This design was run with modified .lib files in place of the original ASAP7 PDK's. Gate delays, capacitances and power were changed (see the excerpt below), so these are not the results of the original ASAP7. The PDK's .lef, .gds and wire RC files are unchanged.

### config.mk
export PLATFORM = asap7
export DESIGN_NAME = msg_uart_seq
export DESIGN_NICKNAME = d
export VERILOG_FILES = /design/src/rtl/msg_uart_seq_pkg.sv /design/src/rtl/uart_tx_serial.sv /design/src/rtl/msg_uart_seq.sv
export SDC_FILE = /design/constraint.sdc
export NUM_CORES = 1
export LEC_CHECK = 0
export BUFFER_PORTS_ARGS = -buffer_cell BUFx4_ASAP7_75t_R
export CORE_MARGIN = 1
export CORE_UTILIZATION = 42
export CORNER = TC
export CTS_CLUSTER_SIZE = 20
export DETAILED_ROUTE_END_ITERATION = 16
export PLACE_DENSITY = 0.61
export SKIP_LAST_GASP = 1
export SYNTH_ARGS = -nofsm -noshare
export SYNTH_HDL_FRONTEND = slang
export SYNTH_SLANG_ARGS = --single-unit
export TC_NLDM_LIB_FILES = /design/modified/asap7sc7p5t_AO_RVT_TT_nldm_211120.lib /design/modified/asap7sc7p5t_INVBUF_RVT_TT_nldm_220122.lib /design/modified/asap7sc7p5t_OA_RVT_TT_nldm_211120.lib /design/modified/asap7sc7p5t_SIMPLE_RVT_TT_nldm_211120.lib /design/modified/asap7sc7p5t_SEQ_RVT_TT_nldm_220123.lib
### constraint.sdc
# times in ps, capacitances in fF
create_clock -name i_clk -period 450 [get_ports i_clk]
set_input_delay 45 -clock i_clk [delete_from_list [all_inputs] [get_ports i_clk]]
set_output_delay 45 -clock i_clk [all_outputs]
set_load 2 [all_outputs]
### src/rtl/msg_uart_seq_pkg.sv
// Shared types and constants for the message UART sequencer.
// The built-in message image is "Hello, World! \n\r", repeated if the ROM is deeper.
package msg_uart_seq_pkg;

  typedef enum logic [2:0] {
    IDLE,
    FETCH,
    SEND,
    WAIT,
    CKSUM,
    FIN
  } seq_state_e;

  localparam int FRAME_BITS = 10;
  localparam int DATA_BITS  = 8;

  localparam logic [127:0] HELLO_IMAGE = 128'h48656C6C6F2C20576F726C6421200A0D;

  function automatic logic [7:0] hello_byte(input int idx);
    return HELLO_IMAGE[8*(15 - (idx % 16)) +: 8];
  endfunction

endpackage

### src/rtl/uart_tx_serial.sv
// 8N1 serializer: one write starts a frame of FRAME_BITS * CLOCKS_PER_BAUD clocks.
// o_busy rises the cycle after i_wr and falls once the stop bit has been held.
module uart_tx_serial
  import msg_uart_seq_pkg::*;
#(
  parameter logic [23:0] CLOCKS_PER_BAUD = 24'd868
) (
  input  logic                 i_clk,
  input  logic                 i_reset_n,
  input  logic                 i_wr,
  input  logic [DATA_BITS-1:0] i_data,
  output logic                 o_busy,
  output logic                 o_uart_tx
);

  logic [FRAME_BITS-1:0] frame_reg;
  logic [23:0]           baud_cnt_reg;
  logic [3:0]            bit_cnt_reg;
  logic                  busy_reg;
  logic                  tx_reg;

  always_ff @(posedge i_clk or negedge i_reset_n) begin
    if (!i_reset_n) begin
      frame_reg    <= '1;
      baud_cnt_reg <= '0;
      bit_cnt_reg  <= '0;
      busy_reg     <= 1'b0;
      tx_reg       <= 1'b1;
    end else if (!busy_reg) begin
      if (i_wr) begin
        frame_reg    <= {1'b1, i_data, 1'b0};
        tx_reg       <= 1'b0;
        busy_reg     <= 1'b1;
        baud_cnt_reg <= CLOCKS_PER_BAUD - 24'd1;
        bit_cnt_reg  <= 4'(FRAME_BITS - 1);
      end
    end else if (baud_cnt_reg != 24'd0) begin
      baud_cnt_reg <= baud_cnt_reg - 24'd1;
    end else if (bit_cnt_reg == 4'd0) begin
      // Stop bit fully held: release the line high and go idle.
      busy_reg <= 1'b0;
      tx_reg   <= 1'b1;
    end else begin
      frame_reg    <= frame_reg >> 1;
      tx_reg       <= frame_reg[1];
      bit_cnt_reg  <= bit_cnt_reg - 4'd1;
      baud_cnt_reg <= CLOCKS_PER_BAUD - 24'd1;
    end
  end

  assign o_busy    = busy_reg;
  assign o_uart_tx = tx_reg;

endmodule

### src/rtl/msg_uart_seq.sv
// Streams the first i_len bytes of the message ROM out of an 8N1 line.
// Define MSG_UART_SEQ_CKSUM_EN to append an 8-bit XOR checksum frame before o_done.
module msg_uart_seq
  import msg_uart_seq_pkg::*;
#(
  parameter logic [23:0] CLOCKS_PER_BAUD = 24'd868,
  parameter int          MSG_DEPTH       = 16,
  parameter              INIT_FILE       = "hello.hex",
  localparam int         LEN_W           = $clog2(MSG_DEPTH + 1),
  localparam int         IDX_W           = $clog2(MSG_DEPTH)
) (
  input  logic             i_clk,
  input  logic             i_reset_n,
  input  logic             i_stb,
  input  logic [LEN_W-1:0] i_len,
  input  logic             i_abort,
  output logic             o_busy,
  output logic             o_done,
  output logic [IDX_W-1:0] o_index,
  output logic             o_uart_tx
);

  // INIT_FILE names the ROM image; only the hello image is built in, others read as zero.
  localparam bit HELLO_ROM = (INIT_FILE == "hello.hex");

  seq_state_e       state_reg, state_next;
  logic [LEN_W-1:0] len_reg, len_next;
  logic [IDX_W-1:0] index_reg, index_next;
  logic             abort_reg, abort_next;
  logic [7:0]       rom_mem [MSG_DEPTH];
  logic [7:0]       rom_q_reg;
  logic             ser_wr, ser_busy;
  logic [7:0]       ser_data;
  logic             start_ok, last_byte;
`ifdef MSG_UART_SEQ_CKSUM_EN
  logic [7:0]       cksum_reg, cksum_next;
  logic [1:0]       cks_phase_reg, cks_phase_next;
`endif

  for (genvar gi = 0; gi < MSG_DEPTH; gi++) begin : g_rom
    assign rom_mem[gi] = HELLO_ROM ? hello_byte(gi) : 8'h00;
  end

  always_ff @(posedge i_clk) rom_q_reg <= rom_mem[index_reg];

  assign start_ok  = i_stb && !i_abort && (i_len != '0) && (i_len <= LEN_W'(MSG_DEPTH));
  assign last_byte = (LEN_W'(index_reg) + LEN_W'(1)) == len_reg;

  always_ff @(posedge i_clk or negedge i_reset_n) begin
    if (!i_reset_n) begin
      state_reg     <= IDLE;
      len_reg       <= '0;
      index_reg     <= '0;
      abort_reg     <= 1'b0;
`ifdef MSG_UART_SEQ_CKSUM_EN
      cksum_reg     <= '0;
      cks_phase_reg <= '0;
`endif
    end else begin
      state_reg     <= state_next;
      len_reg       <= len_next;
      index_reg     <= index_next;
      abort_reg     <= abort_next;
`ifdef MSG_UART_SEQ_CKSUM_EN
      cksum_reg     <= cksum_next;
      cks_phase_reg <= cks_phase_next;
`endif
    end
  end

  always_comb begin
    state_next     = state_reg;
    len_next       = len_reg;
    index_next     = index_reg;
    abort_next     = abort_reg;
    ser_wr         = 1'b0;
    ser_data       = rom_q_reg;
`ifdef MSG_UART_SEQ_CKSUM_EN
    cksum_next     = cksum_reg;
    cks_phase_next = cks_phase_reg;
`endif
    if (state_reg != IDLE && i_abort) abort_next = 1'b1;

    case (state_reg)
      IDLE: begin
        if (start_ok) begin
          len_next   = i_len;
          index_next = '0;
          abort_next = 1'b0;
`ifdef MSG_UART_SEQ_CKSUM_EN
          cksum_next = '0;
`endif
          state_next = FETCH;
        end
      end
      FETCH: state_next = SEND;
      SEND: begin
        ser_wr     = 1'b1;
`ifdef MSG_UART_SEQ_CKSUM_EN
        cksum_next = cksum_reg ^ rom_q_reg;
`endif
        state_next = WAIT;
      end
      WAIT: begin
        // An abort is only honoured between frames, so a frame is never cut short.
        if (!ser_busy) begin
          if (abort_next) begin
            abort_next = 1'b0;
            state_next = IDLE;
          end else if (last_byte) begin
`ifdef MSG_UART_SEQ_CKSUM_EN
            cks_phase_next = 2'd0;
            state_next     = CKSUM;
`else
            state_next = FIN;
`endif
          end else begin
            index_next = index_reg + IDX_W'(1);
            state_next = FETCH;
          end
        end
      end
`ifdef MSG_UART_SEQ_CKSUM_EN
      CKSUM: begin
        // Phase 0 mirrors FETCH so the checksum frame keeps the same inter-frame gap.
        case (cks_phase_reg)
          2'd0: cks_phase_next = 2'd1;
          2'd1: begin
            ser_wr         = 1'b1;
            ser_data       = cksum_reg;
            cks_phase_next = 2'd2;
          end
          default: begin
            if (!ser_busy) begin
              state_next = abort_next ? IDLE : FIN;
              abort_next = 1'b0;
            end
          end
        endcase
      end
`endif
      FIN: begin
        abort_next = 1'b0;
        state_next = IDLE;
      end
      default: state_next = IDLE;
    endcase
  end

  uart_tx_serial #(
    .CLOCKS_PER_BAUD(CLOCKS_PER_BAUD)
  ) u_serial (
    .i_clk    (i_clk),
    .i_reset_n(i_reset_n),
    .i_wr     (ser_wr),
    .i_data   (ser_data),
    .o_busy   (ser_busy),
    .o_uart_tx(o_uart_tx)
  );

  assign o_busy  = (state_reg != IDLE) && (state_reg != FIN);
  assign o_done  = (state_reg == FIN);
  assign o_index = index_reg;

endmodule

### asap7_excerpts/config.mk
# From asap7/config.mk (excerpt)
# The design's config.mk overrides what is set with ?=.
export DONT_USE_CELLS          = *x1p*_ASAP7* *xp*_ASAP7*
export DONT_USE_CELLS          += SDF* ICG*
export PLACE_DENSITY ?= 0.60
export MIN_ROUTING_LAYER       ?= M2
export MIN_CLK_ROUTING_LAYER   ?= M4
export MAX_ROUTING_LAYER       ?= M7
### asap7_excerpts/tech.lef
# From asap7/lef/asap7_tech_1x_201209.lef (excerpt)
LAYER M1
  TYPE ROUTING ;
  DIRECTION VERTICAL ;
  PITCH 0.036 ;
  WIDTH 0.018 ;
END M1
LAYER M2
  TYPE ROUTING ;
  DIRECTION HORIZONTAL ;
  WIDTH 0.018 ;
  PITCH 0.045 0.036 ;
END M2
LAYER M3
  TYPE ROUTING ;
  DIRECTION VERTICAL ;
  PITCH 0.036 ;
  WIDTH 0.018 ;
END M3
LAYER M4
  TYPE ROUTING ;
  DIRECTION HORIZONTAL ;
  PITCH 0.048 ;
  WIDTH 0.024 ;
END M4
LAYER M5
  TYPE ROUTING ;
  DIRECTION VERTICAL ;
  PITCH 0.048 ;
  WIDTH 0.024 ;
END M5
LAYER M6
  TYPE ROUTING ;
  DIRECTION HORIZONTAL ;
  PITCH 0.064 ;
  WIDTH 0.032 ;
END M6
LAYER M7
  TYPE ROUTING ;
  DIRECTION VERTICAL ;
  PITCH 0.064 ;
  WIDTH 0.032 ;
  TYPE ROUTING ;
  DIRECTION VERTICAL ;
END M7
# From asap7/lef/asap7sc7p5t_28_R_1x_220121a.lef (excerpt)
SITE asap7sc7p5t
  CLASS CORE ;
  SIZE 0.054 BY 0.270 ;
END asap7sc7p5t
### asap7_excerpts/setRC.tcl
# From asap7/setRC.tcl (excerpt)
# kohm/um and fF/um, for estimates until the routed wires are extracted.
set_layer_rc -layer M2 -resistance 4.62311E-02 -capacitance 1.84542E-01
set_layer_rc -layer M3 -resistance 3.63251E-02 -capacitance 1.53955E-01
set_layer_rc -layer M4 -resistance 2.03083E-02 -capacitance 1.89434E-01
set_layer_rc -layer M5 -resistance 1.93005E-02 -capacitance 1.71593E-01
set_layer_rc -layer M6 -resistance 1.18619E-02 -capacitance 1.76146E-01
set_layer_rc -layer M7 -resistance 1.25311E-02 -capacitance 1.47030E-01
set_wire_rc -signal -resistance 3.23151E-02 -capacitance 1.73323E-01
set_wire_rc -clock -resistance 5.13971E-02 -capacitance 1.44549E-01
### asap7_excerpts/modified/cells.lib
/* modified .lib: these are not the original PDK's values */
/* Excerpt of the modified library that the flow read. Cells: for some kinds of gate, the type with
   the most instances after synthesis of the first run. Some cells of the worst setup path after
   synthesis of the first run are included. Delay tables are given for some arcs of that path, cut
   to the rows and columns near its slews and loads. Of an arc's conditions, only those that set its
   delay on the path are kept. The other tables are samples, cut to their first index points. Units
   and nominal conditions, the same in each file, are given once. Everything else is left out. */
/* /design/modified/asap7sc7p5t_AO_RVT_TT_nldm_211120.lib (modified) */
library (asap7sc7p5t_AO_RVT_TT_nldm_211120) {
  delay_model : table_lookup;
  capacitive_load_unit (1,ff);
  leakage_power_unit : "1pW";
  time_unit : "1ps";
  voltage_unit : "1V";
  input_threshold_pct_fall : 50;
  input_threshold_pct_rise : 50;
  nom_voltage : 0.7;
  output_threshold_pct_fall : 50;
  output_threshold_pct_rise : 50;
  slew_lower_threshold_pct_fall : 10;
  slew_lower_threshold_pct_rise : 10;
  slew_upper_threshold_pct_fall : 90;
  slew_upper_threshold_pct_rise : 90;
  lu_table_template (delay_template_7x7_x1) {
    variable_1 : input_net_transition;
    variable_2 : total_output_net_capacitance;
  }
  power_lut_template (power_template_7x7_x1) {
    variable_1 : input_transition_time;
    variable_2 : total_output_net_capacitance;
  }
  cell (AO21x1_ASAP7_75t_R) {
    area : 0.08748;
    leakage_power () {
      value : 163.8;
    }
    pin (Y) {
      direction : output;
      function : "(A1 * A2) + (B)";
      max_capacitance : 46.08;
      timing () {
        related_pin : "B";
        timing_sense : positive_unate;
        timing_type : combinational;
        when : "(!A1 * A2)";
        cell_rise (delay_template_7x7_x1) {
          index_1 ("5, 10, 20");
          index_2 ("0.72, 1.44");
          values ( \
            "23.7899, 29.1265", \
            "26.8403, 32.1872", \
            "31.9756, 37.3388" \
          );
        }
      }
      internal_power () {
        related_pin : "B";
        when : "(!A1 * !A2)";
        rise_power (power_template_7x7_x1) {
          index_1 ("5, 10, 20");
          index_2 ("0.72, 1.44");
          values ( \
            "0.111179, 0.115639", \
            "0.106603, 0.110811", \
            "0.10212, 0.105666" \
          );
        }
      }
    }
    pin (A1) {
      direction : input;
      capacitance : 0.422579;
    }
    pin (A2) {
      direction : input;
      capacitance : 0.433215;
    }
    pin (B) {
      direction : input;
      capacitance : 0.43376;
    }
  }
}
/* /design/modified/asap7sc7p5t_INVBUF_RVT_TT_nldm_220122.lib (modified) */
library (asap7sc7p5t_INVBUF_RVT_TT_nldm_211120) {
  lu_table_template (delay_template_7x7_x1) {
    variable_1 : input_net_transition;
    variable_2 : total_output_net_capacitance;
  }
  power_lut_template (power_template_7x7_x1) {
    variable_1 : input_transition_time;
    variable_2 : total_output_net_capacitance;
  }
  cell (BUFx12f_ASAP7_75t_R) {
    area : 0.26244;
    pin (Y) {
      direction : output;
      function : "A";
      max_capacitance : 368.64;
      timing () {
        related_pin : "A";
        timing_sense : positive_unate;
        timing_type : combinational;
        cell_rise (delay_template_7x7_x1) {
          index_1 ("20, 40, 80");
          index_2 ("5.76, 11.52, 23.04");
          values ( \
            "31.3007, 35.2898, 42.2721", \
            "38.8461, 42.9387, 50.0622", \
            "49.217, 53.4803, 60.6575" \
          );
        }
      }
    }
    pin (A) {
      direction : input;
      capacitance : 2.08516;
    }
  }
  cell (BUFx2_ASAP7_75t_R) {
    area : 0.0729;
    leakage_power () {
      value : 186.904;
    }
    pin (Y) {
      direction : output;
      function : "A";
      max_capacitance : 92.16;
      internal_power () {
        related_pin : "A";
        rise_power (power_template_7x7_x1) {
          index_1 ("5, 10, 20");
          index_2 ("1.44, 2.88");
          values ( \
            "0.135559, 0.142041", \
            "0.132715, 0.13866", \
            "0.126798, 0.130592" \
          );
        }
      }
    }
    pin (A) {
      direction : input;
      capacitance : 0.475508;
    }
  }
  cell (BUFx3_ASAP7_75t_R) {
    area : 0.08748;
    pin (Y) {
      direction : output;
      function : "A";
      max_capacitance : 92.16;
      timing () {
        related_pin : "A";
        timing_sense : positive_unate;
        timing_type : combinational;
        cell_rise (delay_template_7x7_x1) {
          index_1 ("10, 20, 40");
          index_2 ("1.44, 2.88");
          values ( \
            "26.5174, 30.2298", \
            "31.6189, 35.2944", \
            "39.722, 43.507" \
          );
        }
      }
    }
    pin (A) {
      direction : input;
      capacitance : 0.560335;
    }
  }
  cell (INVx1_ASAP7_75t_R) {
    area : 0.04374;
    leakage_power () {
      value : 111.015;
    }
    pin (Y) {
      direction : output;
      function : "!A";
      max_capacitance : 46.08;
      timing () {
        related_pin : "A";
        timing_sense : negative_unate;
        timing_type : combinational;
        cell_rise (delay_template_7x7_x1) {
          index_1 ("5, 10");
          index_2 ("0.72, 1.44, 2.88");
          values ( \
            "8.77208, 12.4984, 19.7809", \
            "11.0482, 14.7522, 21.9874" \
          );
        }
      }
    }
    pin (A) {
      direction : input;
      capacitance : 0.43395;
    }
  }
}
/* /design/modified/asap7sc7p5t_OA_RVT_TT_nldm_211120.lib (modified) */
library (asap7sc7p5t_OA_RVT_TT_nldm_211120) {
  lu_table_template (delay_template_7x7_x1) {
    variable_1 : input_net_transition;
    variable_2 : total_output_net_capacitance;
  }
  cell (OA211x2_ASAP7_75t_R) {
    area : 0.11664;
    pin (Y) {
      direction : output;
      function : "(A1 * B * C) + (A2 * B * C)";
      max_capacitance : 92.16;
      timing () {
        related_pin : "B";
        timing_sense : positive_unate;
        timing_type : combinational;
        when : "(A1 * !A2 * C)";
        cell_rise (delay_template_7x7_x1) {
          index_1 ("10, 20, 40");
          index_2 ("1.44, 2.88");
          values ( \
            "35.4811, 40.7", \
            "38.4948, 43.7112", \
            "44.4468, 49.567" \
          );
        }
      }
    }
    pin (A1) {
      direction : input;
      capacitance : 0.405116;
    }
    pin (A2) {
      direction : input;
      capacitance : 0.429034;
    }
    pin (B) {
      direction : input;
      capacitance : 0.326864;
    }
    pin (C) {
      direction : input;
      capacitance : 0.335697;
    }
  }
  cell (OA21x2_ASAP7_75t_R) {
    area : 0.10206;
    leakage_power () {
      value : 261.398;
    }
    pin (Y) {
      direction : output;
      function : "(A1 * B) + (A2 * B)";
      max_capacitance : 92.16;
    }
    pin (A1) {
      direction : input;
      capacitance : 0.460388;
    }
    pin (A2) {
      direction : input;
      capacitance : 0.48546;
    }
    pin (B) {
      direction : input;
      capacitance : 0.475303;
    }
  }
}
/* /design/modified/asap7sc7p5t_SIMPLE_RVT_TT_nldm_211120.lib (modified) */
library (asap7sc7p5t_SIMPLE_RVT_TT_nldm_211120) {
  lu_table_template (delay_template_7x7_x1) {
    variable_1 : input_net_transition;
    variable_2 : total_output_net_capacitance;
  }
  cell (AND3x1_ASAP7_75t_R) {
    area : 0.08748;
    leakage_power () {
      value : 198.497;
    }
    pin (Y) {
      direction : output;
      function : "(A * B * C)";
      max_capacitance : 46.08;
    }
    pin (A) {
      direction : input;
      capacitance : 0.436419;
    }
    pin (B) {
      direction : input;
      capacitance : 0.409231;
    }
    pin (C) {
      direction : input;
      capacitance : 0.408695;
    }
  }
  cell (AND4x2_ASAP7_75t_R) {
    area : 0.11664;
    pin (Y) {
      direction : output;
      function : "(A * B * C * D)";
      max_capacitance : 92.16;
      timing () {
        related_pin : "B";
        timing_sense : positive_unate;
        timing_type : combinational;
        cell_rise (delay_template_7x7_x1) {
          index_1 ("10, 20, 40, 80");
          index_2 ("1.44, 2.88");
          values ( \
            "38.5383, 43.6892", \
            "40.9407, 46.1074", \
            "46.1485, 51.3019", \
            "54.3623, 59.6268" \
          );
        }
      }
    }
    pin (A) {
      direction : input;
      capacitance : 0.439635;
    }
    pin (B) {
      direction : input;
      capacitance : 0.407855;
    }
    pin (C) {
      direction : input;
      capacitance : 0.406025;
    }
    pin (D) {
      direction : input;
      capacitance : 0.418704;
    }
  }
  cell (NAND2x1_ASAP7_75t_R) {
    area : 0.08748;
    leakage_power () {
      value : 124.993;
    }
    pin (Y) {
      direction : output;
      function : "(!A) + (!B)";
      max_capacitance : 46.08;
      timing () {
        related_pin : "A";
        timing_sense : negative_unate;
        timing_type : combinational;
        cell_rise (delay_template_7x7_x1) {
          index_1 ("5, 10");
          index_2 ("0.72, 1.44");
          values ( \
            "15.0468, 19.3449", \
            "17.5341, 21.9733" \
          );
        }
      }
    }
    pin (A) {
      direction : input;
      capacitance : 0.693128;
    }
    pin (B) {
      direction : input;
      capacitance : 0.693232;
    }
  }
  cell (NOR2x1_ASAP7_75t_R) {
    area : 0.08748;
    leakage_power () {
      value : 177.256;
    }
    pin (Y) {
      direction : output;
      function : "(!A * !B)";
      max_capacitance : 46.08;
      timing () {
        related_pin : "A";
        timing_sense : negative_unate;
        timing_type : combinational;
        cell_rise (delay_template_7x7_x1) {
          index_1 ("5, 10, 20");
          index_2 ("0.72, 1.44");
          values ( \
            "10.3507, 13.4797", \
            "12.0276, 15.1813", \
            "14.69, 18.1993" \
          );
        }
      }
    }
    pin (A) {
      direction : input;
      capacitance : 0.761034;
    }
    pin (B) {
      direction : input;
      capacitance : 0.773057;
    }
  }
  cell (OR2x6_ASAP7_75t_R) {
    area : 0.17496;
    pin (Y) {
      direction : output;
      function : "(A) + (B)";
      max_capacitance : 184.32;
      timing () {
        related_pin : "B";
        timing_sense : positive_unate;
        timing_type : combinational;
        cell_rise (delay_template_7x7_x1) {
          index_1 ("10, 20");
          index_2 ("2.88, 5.76");
          values ( \
            "35.6935, 40.1361", \
            "41.6432, 46.0566" \
          );
        }
      }
    }
    pin (A) {
      direction : input;
      capacitance : 0.793073;
    }
    pin (B) {
      direction : input;
      capacitance : 0.782278;
    }
  }
  cell (OR3x1_ASAP7_75t_R) {
    area : 0.08748;
    leakage_power () {
      value : 269.687;
    }
    pin (Y) {
      direction : output;
      function : "(A) + (B) + (C)";
      max_capacitance : 46.08;
    }
    pin (A) {
      direction : input;
      capacitance : 0.461377;
    }
    pin (B) {
      direction : input;
      capacitance : 0.431388;
    }
    pin (C) {
      direction : input;
      capacitance : 0.431611;
    }
  }
  cell (TIEHIx1_ASAP7_75t_R) {
    area : 0.04374;
    leakage_power () {
      value : 1.2451;
    }
    pin (H) {
      direction : output;
      function : "1";
    }
  }
  cell (XNOR2x2_ASAP7_75t_R) {
    area : 0.16038;
    leakage_power () {
      value : 387.921;
    }
    pin (Y) {
      direction : output;
      function : "(A * B) + (!A * !B)";
      max_capacitance : 92.16;
      timing () {
        related_pin : "A";
        timing_sense : positive_unate;
        timing_type : combinational;
        when : "B";
        cell_rise (delay_template_7x7_x1) {
          index_1 ("5, 10");
          index_2 ("1.44, 2.88");
          values ( \
            "34.6334, 40.4782", \
            "36.4594, 42.3035" \
          );
        }
      }
    }
    pin (A) {
      direction : input;
      capacitance : 0.904569;
    }
    pin (B) {
      direction : input;
      capacitance : 0.874524;
    }
  }
}
/* /design/modified/asap7sc7p5t_SEQ_RVT_TT_nldm_220123.lib (modified) */
library (asap7sc7p5t_SEQ_RVT_TT_nldm_220123) {
  lu_table_template (delay_template_7x7) {
    variable_1 : input_net_transition;
    variable_2 : total_output_net_capacitance;
  }
  power_lut_template (passive_power_template_7x1) {
    variable_1 : input_transition_time;
  }
  cell (DFFASRHQNx1_ASAP7_75t_R) {
    area : 0.37908;
    leakage_power () {
      value : 807.954;
    }
    pin (QN) {
      direction : output;
      function : "IQN";
      max_capacitance : 46.08;
      timing () {
        related_pin : "CLK";
        timing_sense : non_unate;
        timing_type : rising_edge;
        cell_rise (delay_template_7x7) {
          index_1 ("5, 10");
          index_2 ("0.72, 1.44, 2.88");
          values ( \
            "66.6718, 73.4144, 84.5021", \
            "68.9139, 75.6543, 86.7495" \
          );
        }
      }
    }
    pin (CLK) {
      direction : input;
      capacitance : 0.305513;
      internal_power () {
        when : "(!D * !RESETN * !SETN * !QN)";
        rise_power (passive_power_template_7x1) {
          index_1 ("5, 10, 20");
          values ( \
            "0.18424, 0.182235, 0.178867" \
          );
        }
      }
    }
    pin (D) {
      direction : input;
      capacitance : 0.370708;
    }
    pin (RESETN) {
      direction : input;
      capacitance : 0.488261;
    }
    pin (SETN) {
      direction : input;
      capacitance : 0.712437;
    }
    ff (IQN,IQNN) {
      clear : "!SETN";
      clocked_on : "CLK";
      next_state : "!D";
      preset : "!RESETN";
    }
  }
}
# results with the modified .lib
=== Yosys cells after proc, flatten, opt, wreduce, memory -nomap -nowiden ===
Memories as Yosys holds them, arrays and structs flattened. A register that Yosys moved wholly into a read port is not among the register bits.
Cells that the tools add are included.

* Bitwise operators: 1
* Mux-type cells: 35
* Equal/unequal tests: 13
* Reduce and logical (&&, ||, !) cells: 19
* Add/sub/neg operators: 4
* Order comparisons: 1

{| class="wikitable"
|+ Operator list
! cell !! number
|-
| $mux W24 || 4
|-
| $mux W10 || 4
|-
| $mux W4 || 8
|-
| $reduce_bool A24 Y1 || 1
|-
| $sub A24 B1 Y24 const B || 1
|-
| $mux W1 || 12
|-
| $mux W3 || 4
|-
| $ne A2 B2 Y1 const B || 6
|-
| $pmux W3 S4 || 1
|-
| $pmux W4 S2 || 1
|-
| $reduce_and A2 Y1 || 4
|-
| $eq A3 B2 Y1 const B || 2
|-
| $ne A3 B3 Y1 const B || 2
|-
| $add A4 B1 Y5 const B || 1
|-
| $eq A5 B5 Y1 || 1
|-
| $le A5 B5 Y1 const B || 1
|-
| $logic_and A1 B1 Y1 || 5
|-
| $not A4 Y5 || 1
|-
| $reduce_and A5 Y1 || 1
|-
| $reduce_bool A5 Y1 || 1
|-
| $add A4 B1 Y4 const B || 1
|-
| $logic_not A4 Y1 || 1
|-
| $reduce_bool A2 Y1 || 2
|-
| $sub A4 B1 Y4 const B || 1
|-
| other kinds (7) || 7
|}

* Input bits: 9
* Memories: 1
* ROM bits: 128
* Logic and storage cells: 83
* Output and inout port bits: 7
* Register bits after elaboration: 53

{| class="wikitable"
|+ Memories
! name !! words !! bits a word !! rd ports !! clocked after memory_dff !! write ports !! line !! source
|-
| (no name shown) || 16 || 8 || 1 || 1 || 0 || msg_uart_seq.sv:44 || <nowiki>always_ff @(posedge i_clk) rom_q_reg <= rom_mem[index_reg];</nowiki>
|}

=== Depth between registers and ports, before layout ===
Gate-level depths: netlist of the first run.

* Depth after elaboration: 6
* Depth in mapped cells: 9
* Mapped depth without buffers: 6

=== Modules after synthesis ===
A second synthesis of the first run with hierarchy kept.

* Cell total of the unflattened synthesis: 353
* Area, all modules: 50.884 um2

{| class="wikitable"
|+ Modules (own cells, without submodules)
! module !! times used !! cells each !! sequential area each (um2) !! area an instance (um2)
|-
| uart_tx_serial || 1 || 217 || 14.784 || 33.417
|-
| msg_uart_seq || 1 || 136 || 6.969 || 17.467
|}

=== Least setup slack after synthesis of the first run ===
Ideal clock, no wire load.

* Path type: reg2reg
* Start: register u_serial.baud_cnt_reg[1]
* End: register u_serial.frame_reg[7]
* Stages on the path, launching flop included: 9
* Path buffers: 2
* Required time: 425.4 ps
* Arrival time: 384.9 ps
* Library setup time: 24.6 ps
* Path slack: 40.6 ps
* Clock period less this slack: 409.4 ps
* Cells stage by stage: DFFASRHQNx1 > AND5x2 > AND4x2 > AND4x2 > OR2x6 > BUFx12f > OA211x2 > AO21x1 > BUFx3

* Cells in the longest elaborated chain, start to end: 3

{| class="wikitable"
|+ Ends and longest elaborated chain
! item !! line !! source
|-
| start, declared || uart_tx_serial.sv:17 || <nowiki>logic [23:0] baud_cnt_reg;</nowiki>
|-
| start signal, assigned || uart_tx_serial.sv:34 || <nowiki>baud_cnt_reg <= CLOCKS_PER_BAUD - 24'd1;</nowiki>
|-
| start signal, assigned || uart_tx_serial.sv:38 || <nowiki>baud_cnt_reg <= baud_cnt_reg - 24'd1;</nowiki>
|-
| start signal, assigned || uart_tx_serial.sv:47 || <nowiki>baud_cnt_reg <= CLOCKS_PER_BAUD - 24'd1;</nowiki>
|-
| $reduce_bool A24 Y1 || uart_tx_serial.sv:37 || <nowiki>end else if (baud_cnt_reg != 24'd0) begin</nowiki>
|-
| $ne A2 B2 Y1 (no line) || n/a ||
|-
| $reduce_and A3 Y1 (no line) || n/a ||
|-
| end signal, assigned || uart_tx_serial.sv:31 || <nowiki>frame_reg <= {1'b1, i_data, 1'b0};</nowiki>
|-
| end signal, assigned || uart_tx_serial.sv:44 || <nowiki>frame_reg <= frame_reg >> 1;</nowiki>
|-
| end, declared || uart_tx_serial.sv:16 || <nowiki>logic [FRAME_BITS-1:0] frame_reg;</nowiki>
|}

Every way passes these cells.
A chain may end at the register's enable or synchronous reset.

=== Worst setup path after layout of the first run ===
* Start: register u_serial.baud_cnt_reg[16]
* End: register u_serial.baud_cnt_reg[13]

* Cells in the longest elaborated chain, start to end: 3
* Elaborated cells on any way between the ends: 5
* Those cells by class: 1 x eq/ne; 2 x mux; 2 x reduce/logical

{| class="wikitable"
|+ Ends and longest elaborated chain
! item !! line
|-
| $reduce_bool A24 Y1 (*) || uart_tx_serial.sv:37
|-
| $ne A3 B3 Y1 (no line) or $mux W24 (tied branches) || n/a
|-
| $reduce_and A2 Y1 (no line) or $mux W24 (tied branches) || n/a
|}

Mark *: on every way between the ends. The rest lies on a longest branch, timed or not.

=== Cells and area after synthesis of the first run, for the excerpt's cell types ===
{| class="wikitable"
|+ Instances and area
! library cell !! number !! area of all instances (um2)
|-
| DFFASRHQNx1 || 52 || 19.712
|-
| BUFx2 || 37 || 2.697
|-
| INVx1 || 35 || 1.531
|-
| AO21x1 || 32 || 2.799
|-
| NAND2x1 || 29 || 2.537
|-
| AND3x1 || 21 || 1.837
|-
| NOR2x1 || 14 || 1.225
|-
| OA21x2 || 13 || 1.327
|-
| OA211x2 || 11 || 1.283
|-
| OR3x1 || 11 || 0.962
|-
| XNOR2x2 || 9 || 1.443
|-
| AND4x2 || 5 || 0.583
|-
| BUFx3 || 4 || 0.350
|-
| BUFx12f || 1 || 0.262
|-
| OR2x6 || 1 || 0.175
|-
| TIEHIx1 || 1 || 0.044
|-
| other types (19) || 86 || 11.795
|-
| total || 362 || 50.563
|}

=== Worst setup path after synthesis of the first run, arc by arc ===
Ideal clock, no wire load.

* Path type: reg2reg
* Launch clock arrival: 0.0 ps

{| class="wikitable"
|+ Arcs
! library cell !! arc !! transitions !! slew at the input (ps) !! fanout !! load capacitance (fF) !! arc delay (ps) !! arrival at the output (ps)
|-
| DFFASRHQNx1 || CLK->QN || rise->rise || 0.0 || 5 || 2.85 || 82.0 || 82.0
|-
| AND5x2 || B->Y || rise->rise || 50.8 || 5 || 2.42 || 51.6 || 133.6
|-
| AND4x2 || D->Y || rise->rise || 23.5 || 4 || 2.34 || 45.6 || 179.2
|-
| AND4x2 || B->Y || rise->rise || 23.2 || 2 || 1.54 || 42.1 || 221.3
|-
| OR2x6 || B->Y || rise->rise || 18.9 || 7 || 4.05 || 42.7 || 264.1
|-
| BUFx12f || A->Y || rise->rise || 20.1 || 10 || 6.58 || 31.9 || 296.0
|-
| OA211x2 || B->Y || rise->rise || 15.9 || 1 || 0.43 || 33.6 || 329.5
|-
| AO21x1 || B->Y || rise->rise || 13.5 || 1 || 0.56 || 27.5 || 357.0
|-
| BUFx3 || A->Y || rise->rise || 18.0 || 1 || 0.37 || 27.9 || 384.9
|}

* Arrival time: 384.9 ps
* Required time: 425.4 ps
* Path slack: 40.6 ps

# results with the modified .lib
==> results of run 1 <==
-- through the flow --
step	instance area, sq um	total power, mW	setup slack (ps)	hold WS (ps)
2_1_floorplan	52.8	0.433	40.6	10.3
3_3_place_gp	53.9	0.448	56.9	74.5
3_5_place_dp	53.9	0.451	51.5	74.9
4_1_cts	55.8	0.538	45.1	0.724
5_1_grt	55.9	0.564	31.0	1.55
6_report	55.9	0.535	44.0	0.819
-- cells by family after synthesis --
kind of cell | synth area share
and+or+nand+nor | 0.256
DFF | 0.430
buffers and inverters | 0.106
AOI/OAI and AO/OA | 0.169
xor gates and xnor gates | 0.0381
other | 0.000865
-- layer usage --
metal	GRT usage	wire length (um)	part of all wire
M7	0	0	0
M6	0	0	0
M5	0.0215	17	0.021
M4	0.0168	54	0.066
M3	0.135	435	0.53
M2	0.137	312	0.38
-- cell type report --
type / count / area (sq um) / area share
tap: 80 / 2.33 / 0.0417
sequential: 59 / 21.8 / 0.389
timing repair buffer: 32 / 2.93 / 0.0524
clock inverter: 2 / 0.0875 / 0.00156
clock buffer: 14 / 1.50 / 0.0269
multi-input combinational: 221 / 23.4 / 0.419
tie: 52 / 2.27 / 0.0407
inverter: 36 / 1.59 / 0.0284
-- where the power goes --
group	leakage (nW)	switching (mW)	internal, mW
registers	28.5	0.0421	0.147
logic	51.0	0.113	0.145
clock network	2.59	0.0412	0.0458
total	82.1	0.197	0.338
-- cell usage after synthesis, drive strengths merged --
cell type,instances
AO21,32
OA21,13
BUF,45
TIEHI,1
XOR2,3
OA211,11
AO22,1
AO32,1
AND3,22
OAI22,5
DFFASRHQN,52
AOI211,3
OR3,11
OR2,8
INV,36
NAND3,3
AOI21,6
OAI21,8
NAND2,29
AND4,10
AND5,12
XNOR2,9
AND2,13
NOR2,14
DFFHQN,7
NOR3,4
OR4,3
-- how the worst max path moves through the flow --
| stage | end | slack, ps | from | cells after the start |
|---|---|---|---|---|
| 4_1_cts | u_serial.baud_cnt_reg[13]$_DFFE_PN0P_ | 45 | u_serial.baud_cnt_reg[16]$_DFFE_PN0P_ | 6 |
| 3_3_place_gp | u_serial.baud_cnt_reg[13]$_DFFE_PN0P_ | 57 | u_serial.baud_cnt_reg[16]$_DFFE_PN0P_ | 6 |
| 6_report | u_serial.baud_cnt_reg[13]$_DFFE_PN0P_ | 44 | u_serial.baud_cnt_reg[16]$_DFFE_PN0P_ | 6 |
| 3_5_place_dp | u_serial.baud_cnt_reg[13]$_DFFE_PN0P_ | 52 | u_serial.baud_cnt_reg[16]$_DFFE_PN0P_ | 6 |
| 5_1_grt | u_serial.baud_cnt_reg[13]$_DFFE_PN0P_ | 31 | u_serial.baud_cnt_reg[16]$_DFFE_PN0P_ | 6 |
| 2_1_floorplan | u_serial.frame_reg[7]$_DFFE_PN1P_ | 41 | u_serial.baud_cnt_reg[1]$_DFFE_PN0P_ | 8 |
-- worst max-delay path: stages (launching register included) --
cell and delay (ps):
DFFASRHQNx1 92, AND5x1 58, AND5x1 52, AOI21x1 53
NAND3x1 65, AND3x1 33, OR2x2 30
-- timing repair --
item,4_1_cts,5_1_grt
endpoints found under the hold margin,46,1
setup buffers,0,0
hold buffers,5,1
==> metrics.md, run 1 <==
| Metric | Value |
|---|---|
| Core ar. | `118 sq um` |
| Clk sinks | `59` |
| Tmin final | `406 ps` |
| Ys Warns | `1` |
| LEAKAGE | `82.1 nW` |
| Number of global-route vias before repair | `3,090` |
| Die Y-Extent | `13.0 um` |
| DR pass1 iterations | `3` |
| Share of layout cells above drive strength 1 | `0.269` |
| Crit path DAT | `479 ps` |
| Final Util | `0.475` |
| CTS H-tree depth | `3` |
| First-pass GRT wire length | `1390 um` |
| Startpoint types | `flop` |
| Nets | `420` |
| Hold Crit Class | `input port to async pin` |
| Clock Skews | `5.31 ps` |
| Worst reg-to-reg setup slack | `44 ps` |
| Root Buffer | `BUFx4` |
| Die ar. | `168 sq um` |
| Yosys reg bits | `59` |
| Final setup TNS | `0 ps` |
| Outcome | `finished clean` |
| Pin count of the biggest net entering global routing | `53` |
| Reg-to-Reg Start | `u_serial.baud_cnt_reg[16]$_DFFE_PN0P_` |
| Most frequent cells in the layout | `DFFASRHQNx1, TIEHIx1, INVx1` |
| Clk buf depth | `2` |
| CTS tree | `built` |
| Fin. Hold Viols | `0` |
| Cells after synthesis | `362` |
| Avg WL per Cell | `1.65 um` |
| Post-cts repair resize count | `0` |
| Pwr dens | `9570 nW/um^2` |
| Synth cell types | `35` |
| Max FFs per register | `24` |
| Setup CP Type | `flop to flop` |
| Sequential area share after synthesis | `0.430` |
| Tcrit/Tclk final | `0.902` |
| Port Buffers | `15` |
| Skew-Pair Late Insertion Delay | `94 ps` |
| Die W | `13.0 um` |
| Routed Antenna Nets | `0` |
| Number of max-cap violations | `0` |
| Pins Over Slew Limit | `0` |
| Cells on worst reg2reg path | `6` |
| Vias post-DR | `3,194` |
| Area Overhead vs Synth | `10.6%` |
| CTS Buf Count | `9` |
| Top-area cell type share of the netlist area | `0.390` |
| Row cnt | `40` |
| I/O pin count | `16` |
| Final Routed Wirelength | `819 um` |
| R2r endpoint | `u_serial.baud_cnt_reg[13]$_DFFE_PN0P_` |
| Largest area contributor in the netlist | `DFFASRHQNx1` |
| RSZ-0062 raised after global routing | `no` |
| Initial core utilization | `0.429` |
| Final cell count without fillers | `496` |
| Critical path endpoint category | `flop` |
| Iter 0 DRT Violations | `92` |
| Diodes inserted | `0` |
| DR vias/cell | `6.44` |
| CP max FO | `9` |
| # fillers | `647` |
| Gpl congestion | `0.538` |
| Final HPWL DP | `573 um` |
| # DRC | `0` |
| Slew HR | `0.530` |
| Synth Cell Area | `50.6 sq um` |
| VDD IR max | `3.56 mV` |
| Final setup violation count | `0` |
| Worst Max-Slew Pin Slew | `150 ps` |
| Total GRT Usage | `0.0635` |
| Synth top area cells | `DFFASRHQNx1, AO21x1, BUFx2` |
| Clk slew on worst S/H paths | `27 ps` |
| Avg Inst Size Synth | `0.140 sq um` |
| Total congestion overflow | `0` |
| Peak Freq | `2460 MHz` |
| Placed insts | `474` |
| WP data required | `523 ps` |
Note: power is estimated with default switching activity, not from simulation.
==> inputs of run 2 (changes only) <==
ABC_AREA = 1   (was not set)
# results with the modified .lib
==> metrics.md, run 2 <==
| Metric | Value |
|---|---|
| Outcome | `finished clean` |
| Diodes inserted | `0` |
| Final HPWL DP | `765 um` |
| Clk slew on worst S/H paths | `28 ps` |
| Startpoint types | `flop` |
| Slew HR | `0.563` |
| Adder-cell share of the synthesized area | `0` |
| CTS tree | `built` |
| Slowest-stage cell, CP | `DFFASRHQNx1` |
| Avg WL per Cell | `1.57 um` |
| Gpl congestion | `0.540` |
| DR pass1 iterations | `3` |
| Core ar. | `143 sq um` |
| I/O pin count | `16` |
| Worst path cell trace | `NAND2x1 -> NOR2x1 -> NAND2x2 -> NOR2x2 -> INVx1 -> NOR3x1 -> NOR2x2 -> BUFx6f -> OAI21x1 -> NAND2x1` |
| LEAKAGE | `115 nW` |
| Final setup violation count | `0` |
| CTS H-tree depth | `3` |
| Reg-to-Reg Start | `u_serial.baud_cnt_reg[8]$_DFFE_PN0P_` |
| Asr flop ratio synth | `0.881` |
| Skew-Pair Late Insertion Delay | `98 ps` |
| Largest area contributor in the netlist | `DFFASRHQNx1` |
| VDD IR max | `0.852 mV` |
| Most common cell after layout, fill and taps aside | `NOR2x1` |
| Hold Crit Class | `input port to flop` |
| CP peak stage delay | `89 ps` |
| Number of global-route vias before repair | `3,802` |
| Commonest cells in the netlist | `NOR2x1, INVx1, DFFASRHQNx1` |
| Total GRT Usage | `0.0689` |
| Complex-gate fraction of the synthesized area | `0.144` |
| Crit path to | `u_serial.bit_cnt_reg[2]$_DFFE_PN0P_` |
| Routed wl M3 | `571 um` |
| Xor-xnor portion of the synthesized cell area | `0.0183` |
| Routed Antenna Nets | `0` |
| Dpl ws | `7.83 ps` |
| Most frequent cells in the layout | `NOR2x1, INVx1, DFFASRHQNx1, TIEHIx1, NAND2x1` |
| Number of max-cap violations | `0` |
| Final Routed Wirelength | `1030 um` |
| Top-count cell post-synth | `NOR2x1` |
| Share of layout cells above drive strength 1 | `0.194` |
| Tmin final | `424 ps` |
| Uppermost layer routed | `M5` |
| Die W | `14.1 um` |
| M4 wire length | `52 um` |
| Initial core utilization | `0.430` |
| Design Area, Final | `69.5 sq um` |
| Die ar. | `199 sq um` |
| DR vias/cell | `6.08` |
| Worst Max-Slew Pin Slew | `140 ps` |
| Cells on worst reg2reg path | `10` |
| Critical path endpoint category | `flop` |
| Synth top area cells | `DFFASRHQNx1, NOR2x1, OAI21x1` |
| Post-synth top flop | `DFFASRHQNx1` |
| # DRC | `0` |
| Peak Freq | `2360 MHz` |
| Iter 0 DRT Violations | `61` |
| Pin count of the biggest net entering global routing | `47` |
| Max FFs per register | `24` |
| Setup CP Type | `flop to flop` |
| Worst reg-to-reg setup slack | `26 ps` |
| Port Buffers | `15` |
| CTS Buf Count | `9` |
| Clock Skews | `4.92 ps` |
| Tcrit/Tclk final | `0.943` |
| Total congestion overflow | `0` |
| Cells after synthesis | `486` |
| Area Overhead vs Synth | `13.2%` |
| Ys Warns | `1` |
| RSZ-0062 raised after global routing | `no` |
| Top-area cell type share of the netlist area | `0.321` |
| Nets | `572` |
| Clk sinks | `59` |
| Largest family of logic cells by synthesized area | `simple AND/OR/NAND/NOR gates` |
| Pins Over Slew Limit | `0` |
| Post-synthesis simple-gate area fraction | `0.395` |
| Sequential area share after synthesis | `0.354` |
| Avg Inst Size Synth | `0.126 sq um` |
| Die Y-Extent | `14.1 um` |
| Post-route setup slack | `25.7 ps` |
| Crit path DAT | `498 ps` |
| CP max FO | `12` |
| Root Buffer | `BUFx4` |
| Synth cell types | `27` |
| Fin. Hold Viols | `0` |
| Vias post-DR | `3,988` |
| CP Launch Point | `u_serial.baud_cnt_reg[8]$_DFFE_PN0P_` |
| R2r endpoint | `u_serial.bit_cnt_reg[2]$_DFFE_PN0P_` |
| Placed cell areas | `67.2 sq um` |
| First-pass GRT wire length | `1740 um` |
| Synth Cell Area | `61.5 sq um` |
| WP data required | `523 ps` |
| Row cnt | `44` |
| Final setup TNS | `0 ps` |
| Clk buf depth | `2` |
| Yosys reg bits | `59` |
| Wl on M2 | `386 um` |
| Pwr dens | `2410 nW/um^2` |
-- run 2: cell types whose count changed in the layout (fill, tap and decap cells not counted), sizes merged, moves of 8 or more --
cell / before / now
AO21: 32 / 17
OR2: 8 / 0
OAI21: 8 / 49
NOR2: 14 / 110
AND5: 12 / 0
BUF: 46 / 55
OR3: 11 / 2
NAND3: 3 / 15
OA211: 11 / 0
INV: 38 / 71
AND2: 13 / 23
NOR3: 4 / 18
NAND2: 29 / 57
-- run 2: timing repair --
action | in CTS | in global routing
endpoints found under the setup margin | 0 | 23
hold buffers | 5 | 0
endpoints found under the hold margin | 44 | 0
setup buffers | 0 | 4
gates resized for setup | 0 | 1
-- run 2: power by group --
group          switching, mW  total [mW]  internal [mW]
logic                0.00601     0.00901        0.00292
registers           0.000216      0.0728         0.0726
clock network         0.0432      0.0855         0.0423
-- run 2: how the worst min path moves through the flow --
stage / start / end / slack (ps) / cells after the start
3_3_place_gp: u_serial.frame_reg[9]$_DFFE_PN1P_ / u_serial.frame_reg[9]$_DFFE_PN1P_ / 71 / 1
6_report: i_len[1] / len_reg[1]$_DFFE_PN0P_ / 9 / 3
5_1_grt: i_len[1] / len_reg[1]$_DFFE_PN0P_ / 1 / 3
4_1_cts: i_len[1] / len_reg[1]$_DFFE_PN0P_ / 4 / 3
2_1_floorplan: i_reset_n / u_serial.frame_reg[1]$_DFFE_PN1P_ / 10 / 0
3_5_place_dp: u_serial.frame_reg[9]$_DFFE_PN1P_ / u_serial.frame_reg[9]$_DFFE_PN1P_ / 71 / 1
-- run 2: cell families (layout without fill, tap and decap cells) --
family,after synthesis,count (layout)
xor gates and xnor gates,7,7
DFF,59,59
AOI/OAI and AO/OA,81,81
and+or+nand+nor,243,243
buffers and inverters,95,126
other,1,52
-- run 2: worst max-delay path: cells and delay by family (launching register included) --
family | cells | cell delay [ps]
buffers and inverters | 2 | 76
AO/OA/AOI/OAI | 1 | 17
flip-flops | 1 | 89
AND/OR/NAND/NOR | 7 | 213
-- run 2: layout make-up --
| class | instances | area [sq um] |
|---|---|---|
| Fill cell | 777 | 73.5 |
| Inverter | 68 | 3.03 |
| Timing Repair Buffer | 42 | 4.17 |
| Tap cell | 88 | 2.57 |
| Clock buffer | 13 | 1.39 |
| Sequential cell | 59 | 21.8 |
| Tie cell | 52 | 2.27 |
| Multi-Input combinational cell | 331 | 34.2 |
| Clock inverter | 3 | 0.131 |
-- run 2: metal layers --
metal,vias to the layer above,track usage
M1,1608,-
M2,2231,0.139
M3,124,0.153
M4,25,0.0223
M5,0,0.0180
M6,0,0
M7,-,0
-- run 2: through the flow --
stage | power [mW] | util | hold slack, ps | instances
2_1_floorplan | 0.0799 | - | 10.3 | 537
3_3_place_gp | 0.0837 | 0.470 | 70.5 | 631
3_5_place_dp | 0.0838 | 0.470 | 70.8 | 631
4_1_cts | 0.170 | 0.483 | 3.99 | 652
5_1_grt | 0.176 | 0.486 | 1.49 | 656
6_report | 0.167 | 0.486 | 8.70 | 656
==> inputs of run 3 (changes only) <==
HOLD_SLACK_MARGIN = 12.0   (was not set)
# results with the modified .lib
==> metrics.md, run 3 (synthesis gave the netlist of run 2 again) <==
| Metric | Value |
|---|---|
| Crit path DAT | `498 ps` |
| Core ar. | `143 sq um` |
| Slew HR | `0.330` |
| I/O pin count | `16` |
| Clk buf depth | `2` |
| Global route hottest layer | `M3` |
| Clock power frac | `0.509` |
| Pin count of the biggest net entering global routing | `43` |
| Clk slew on worst S/H paths | `28 ps` |
| Most common cell after layout, fill and taps aside | `NOR2x1` |
| Number of global-route vias before repair | `3,818` |
| Diodes inserted | `0` |
| Sequential share of power | `0.434` |
| Area Overhead vs Synth | `13.6%` |
| Iter 0 DRT Violations | `59` |
| # DRC | `0` |
| Clock Skews | `5.05 ps` |
| DR pass1 iterations | `2` |
| Avg WL per Cell | `1.58 um` |
| Peak Freq | `2360 MHz` |
| RSZ-0062 raised after global routing | `no` |
| Startpoint types | `flop` |
| Critical path endpoint category | `flop` |
| Slowest-stage cell, CP | `DFFASRHQNx1` |
| Final Util | `0.488` |
| Final setup violation count | `0` |
| LEAKAGE | `116 nW` |
| First-pass GRT wire length | `1750 um` |
| Vias post-DR | `4,015` |
| M2 Resource Use GR | `0.141` |
| Initial core utilization | `0.430` |
| Gpl congestion | `0.540` |
| Worst path cell trace | `NAND2x1 -> NOR2x1 -> NAND2x2 -> NOR2x2 -> INVx1 -> NOR3x1 -> NOR2x2 -> BUFx6f -> OAI21x1 -> NAND2x1` |
| Switching power share of the total | `0.295` |
| # fillers | `777` |
| Pins Over Slew Limit | `0` |
| Die Y-Extent | `14.1 um` |
| Hold Crit Class | `input port to flop` |
| Outcome | `finished clean` |
| P_sw | `0.0496 mW` |
| Max FFs per register | `24` |
| Combinational share of power | `0.057` |
| Tot Pwr | `0.168 mW` |
| Share of layout cells above drive strength 1 | `0.199` |
| CP max FO | `12` |
| Final setup TNS | `0 ps` |
| Row cnt | `44` |
| Total GRT Usage | `0.0696` |
| Fin. Hold Viols | `0` |
| Total congestion overflow | `0` |
| DR vias/cell | `6.08` |
| CTS H-tree depth | `3` |
| VDD IR max | `0.853 mV` |
| CTS Buf Count | `9` |
| Clk sinks | `59` |
| Die ar. | `199 sq um` |
| Skew-Pair Late Insertion Delay | `97 ps` |
| Pwr dens | `2400 nW/um^2` |
| Worst Max-Slew Pin Slew | `214 ps` |
| Die W | `14.1 um` |
| Final HPWL DP | `765 um` |
| Nets | `576` |
| Tmin final | `424 ps` |
| Number of max-cap violations | `0` |
| Grt M4 use | `0.0223` |
| Port Buffers | `15` |
| CTS tree | `built` |
| Tcrit/Tclk final | `0.943` |
| Setup CP Type | `flop to flop` |
| Final Routed Wirelength | `1040 um` |
| Internal | `0.118 mW` |
| Root Buffer | `BUFx4` |
| Routed Antenna Nets | `0` |
| Final hold slack | `19.5 ps` |
| WP data required | `523 ps` |
| M3 usage | `0.154` |
| CP peak stage delay | `89 ps` |
| Most frequent cells in the layout | `NOR2x1, INVx1, DFFASRHQNx1, TIEHIx1, NAND2x1` |
run 3: cell type report:
class / instances / area, sq um / area share
flip-flops and latches: 59 / 21.8 / 0.311
multi-input cells: 331 / 34.2 / 0.490
clock buffers: 13 / 1.39 / 0.0198
inverters: 68 / 3.03 / 0.0434
repair buffers: 46 / 4.46 / 0.0639
tie cells: 52 / 2.27 / 0.0326
well taps: 88 / 2.57 / 0.0367
clock inverters: 3 / 0.131 / 0.00188
run 3: timing repair:
action                                  4_1_cts  5_1_grt
endpoints found under the hold margin        57        0
setup buffers                                 0        4
resized for setup                             0        1
hold buffers                                  9        0
endpoints found under the setup margin        0       23
run 3: power groups by stage:
| stage | Combinational, mW | Sequential [mW] | Clock, mW |
|---|---|---|---|
| 2_1_floorplan | 0.00453 | 0.0754 | 0 |
| 3_3_place_gp | 0.00829 | 0.0754 | 0 |
| 3_5_place_dp | 0.00836 | 0.0754 | 0 |
| 4_1_cts | 0.00952 | 0.0728 | 0.0882 |
| 5_1_grt | 0.0105 | 0.0728 | 0.0933 |
| 6_report | 0.00951 | 0.0729 | 0.0855 |
run 3: critical path, delay by kind of cell, from the launching register on:
kind	cells	cell delay (ps)
AO/OA/AOI/OAI	1	17
AND/OR/NAND/NOR	7	213
flip-flops	1	89
buffers and inverters	2	76
run 3: through the flow:
stage / cell area [sq um] / cells / setup slack [ps]
after floorplan: 63.7 / 537 / 58.1
after global placement: 67.2 / 631 / 16.3
after detailed placement: 67.2 / 631 / 7.83
after CTS: 69.4 / 656 / 5.38
after global routing: 69.8 / 660 / 5.66
final: 69.8 / 660 / 25.6
run 3: path summary, 6_finish.rpt:
check | from | to | slack, ps | cells after the start
worst max-delay path | u_serial.baud_cnt_reg[8]$_DFFE_PN0P_ | u_serial.bit_cnt_reg[2]$_DFFE_PN0P_ | 26 | 10
worst min-delay path | i_abort | abort_reg$_DFF_PN0_ | 20 | 4
worst max register to register | u_serial.baud_cnt_reg[8]$_DFFE_PN0P_ | u_serial.bit_cnt_reg[2]$_DFFE_PN0P_ | 26 | 10
worst min register to register | u_serial.o_uart_tx$_DFFE_PN1P_ | u_serial.o_uart_tx$_DFFE_PN1P_ | 69 | 1
max in group asynchronous | i_reset_n | o_index[3]$_DFFE_PN0P_ | 275 | 5
min in group asynchronous | i_reset_n | u_serial.frame_reg[7]$_DFFE_PN1P_ | 37 | 4
run 3: layer usage:
| metal | vias to the layer above | wire [um] | share of wire |
|---|---|---|---|
| M7 | - | 0 | 0 |
| M4 | 25 | 56 | 0.054 |
| M5 | 0 | 23 | 0.022 |
| M1 | 1616 | - | - |
| M6 | 0 | 0 | 0 |
| M3 | 126 | 575 | 0.55 |
| M2 | 2248 | 387 | 0.37 |
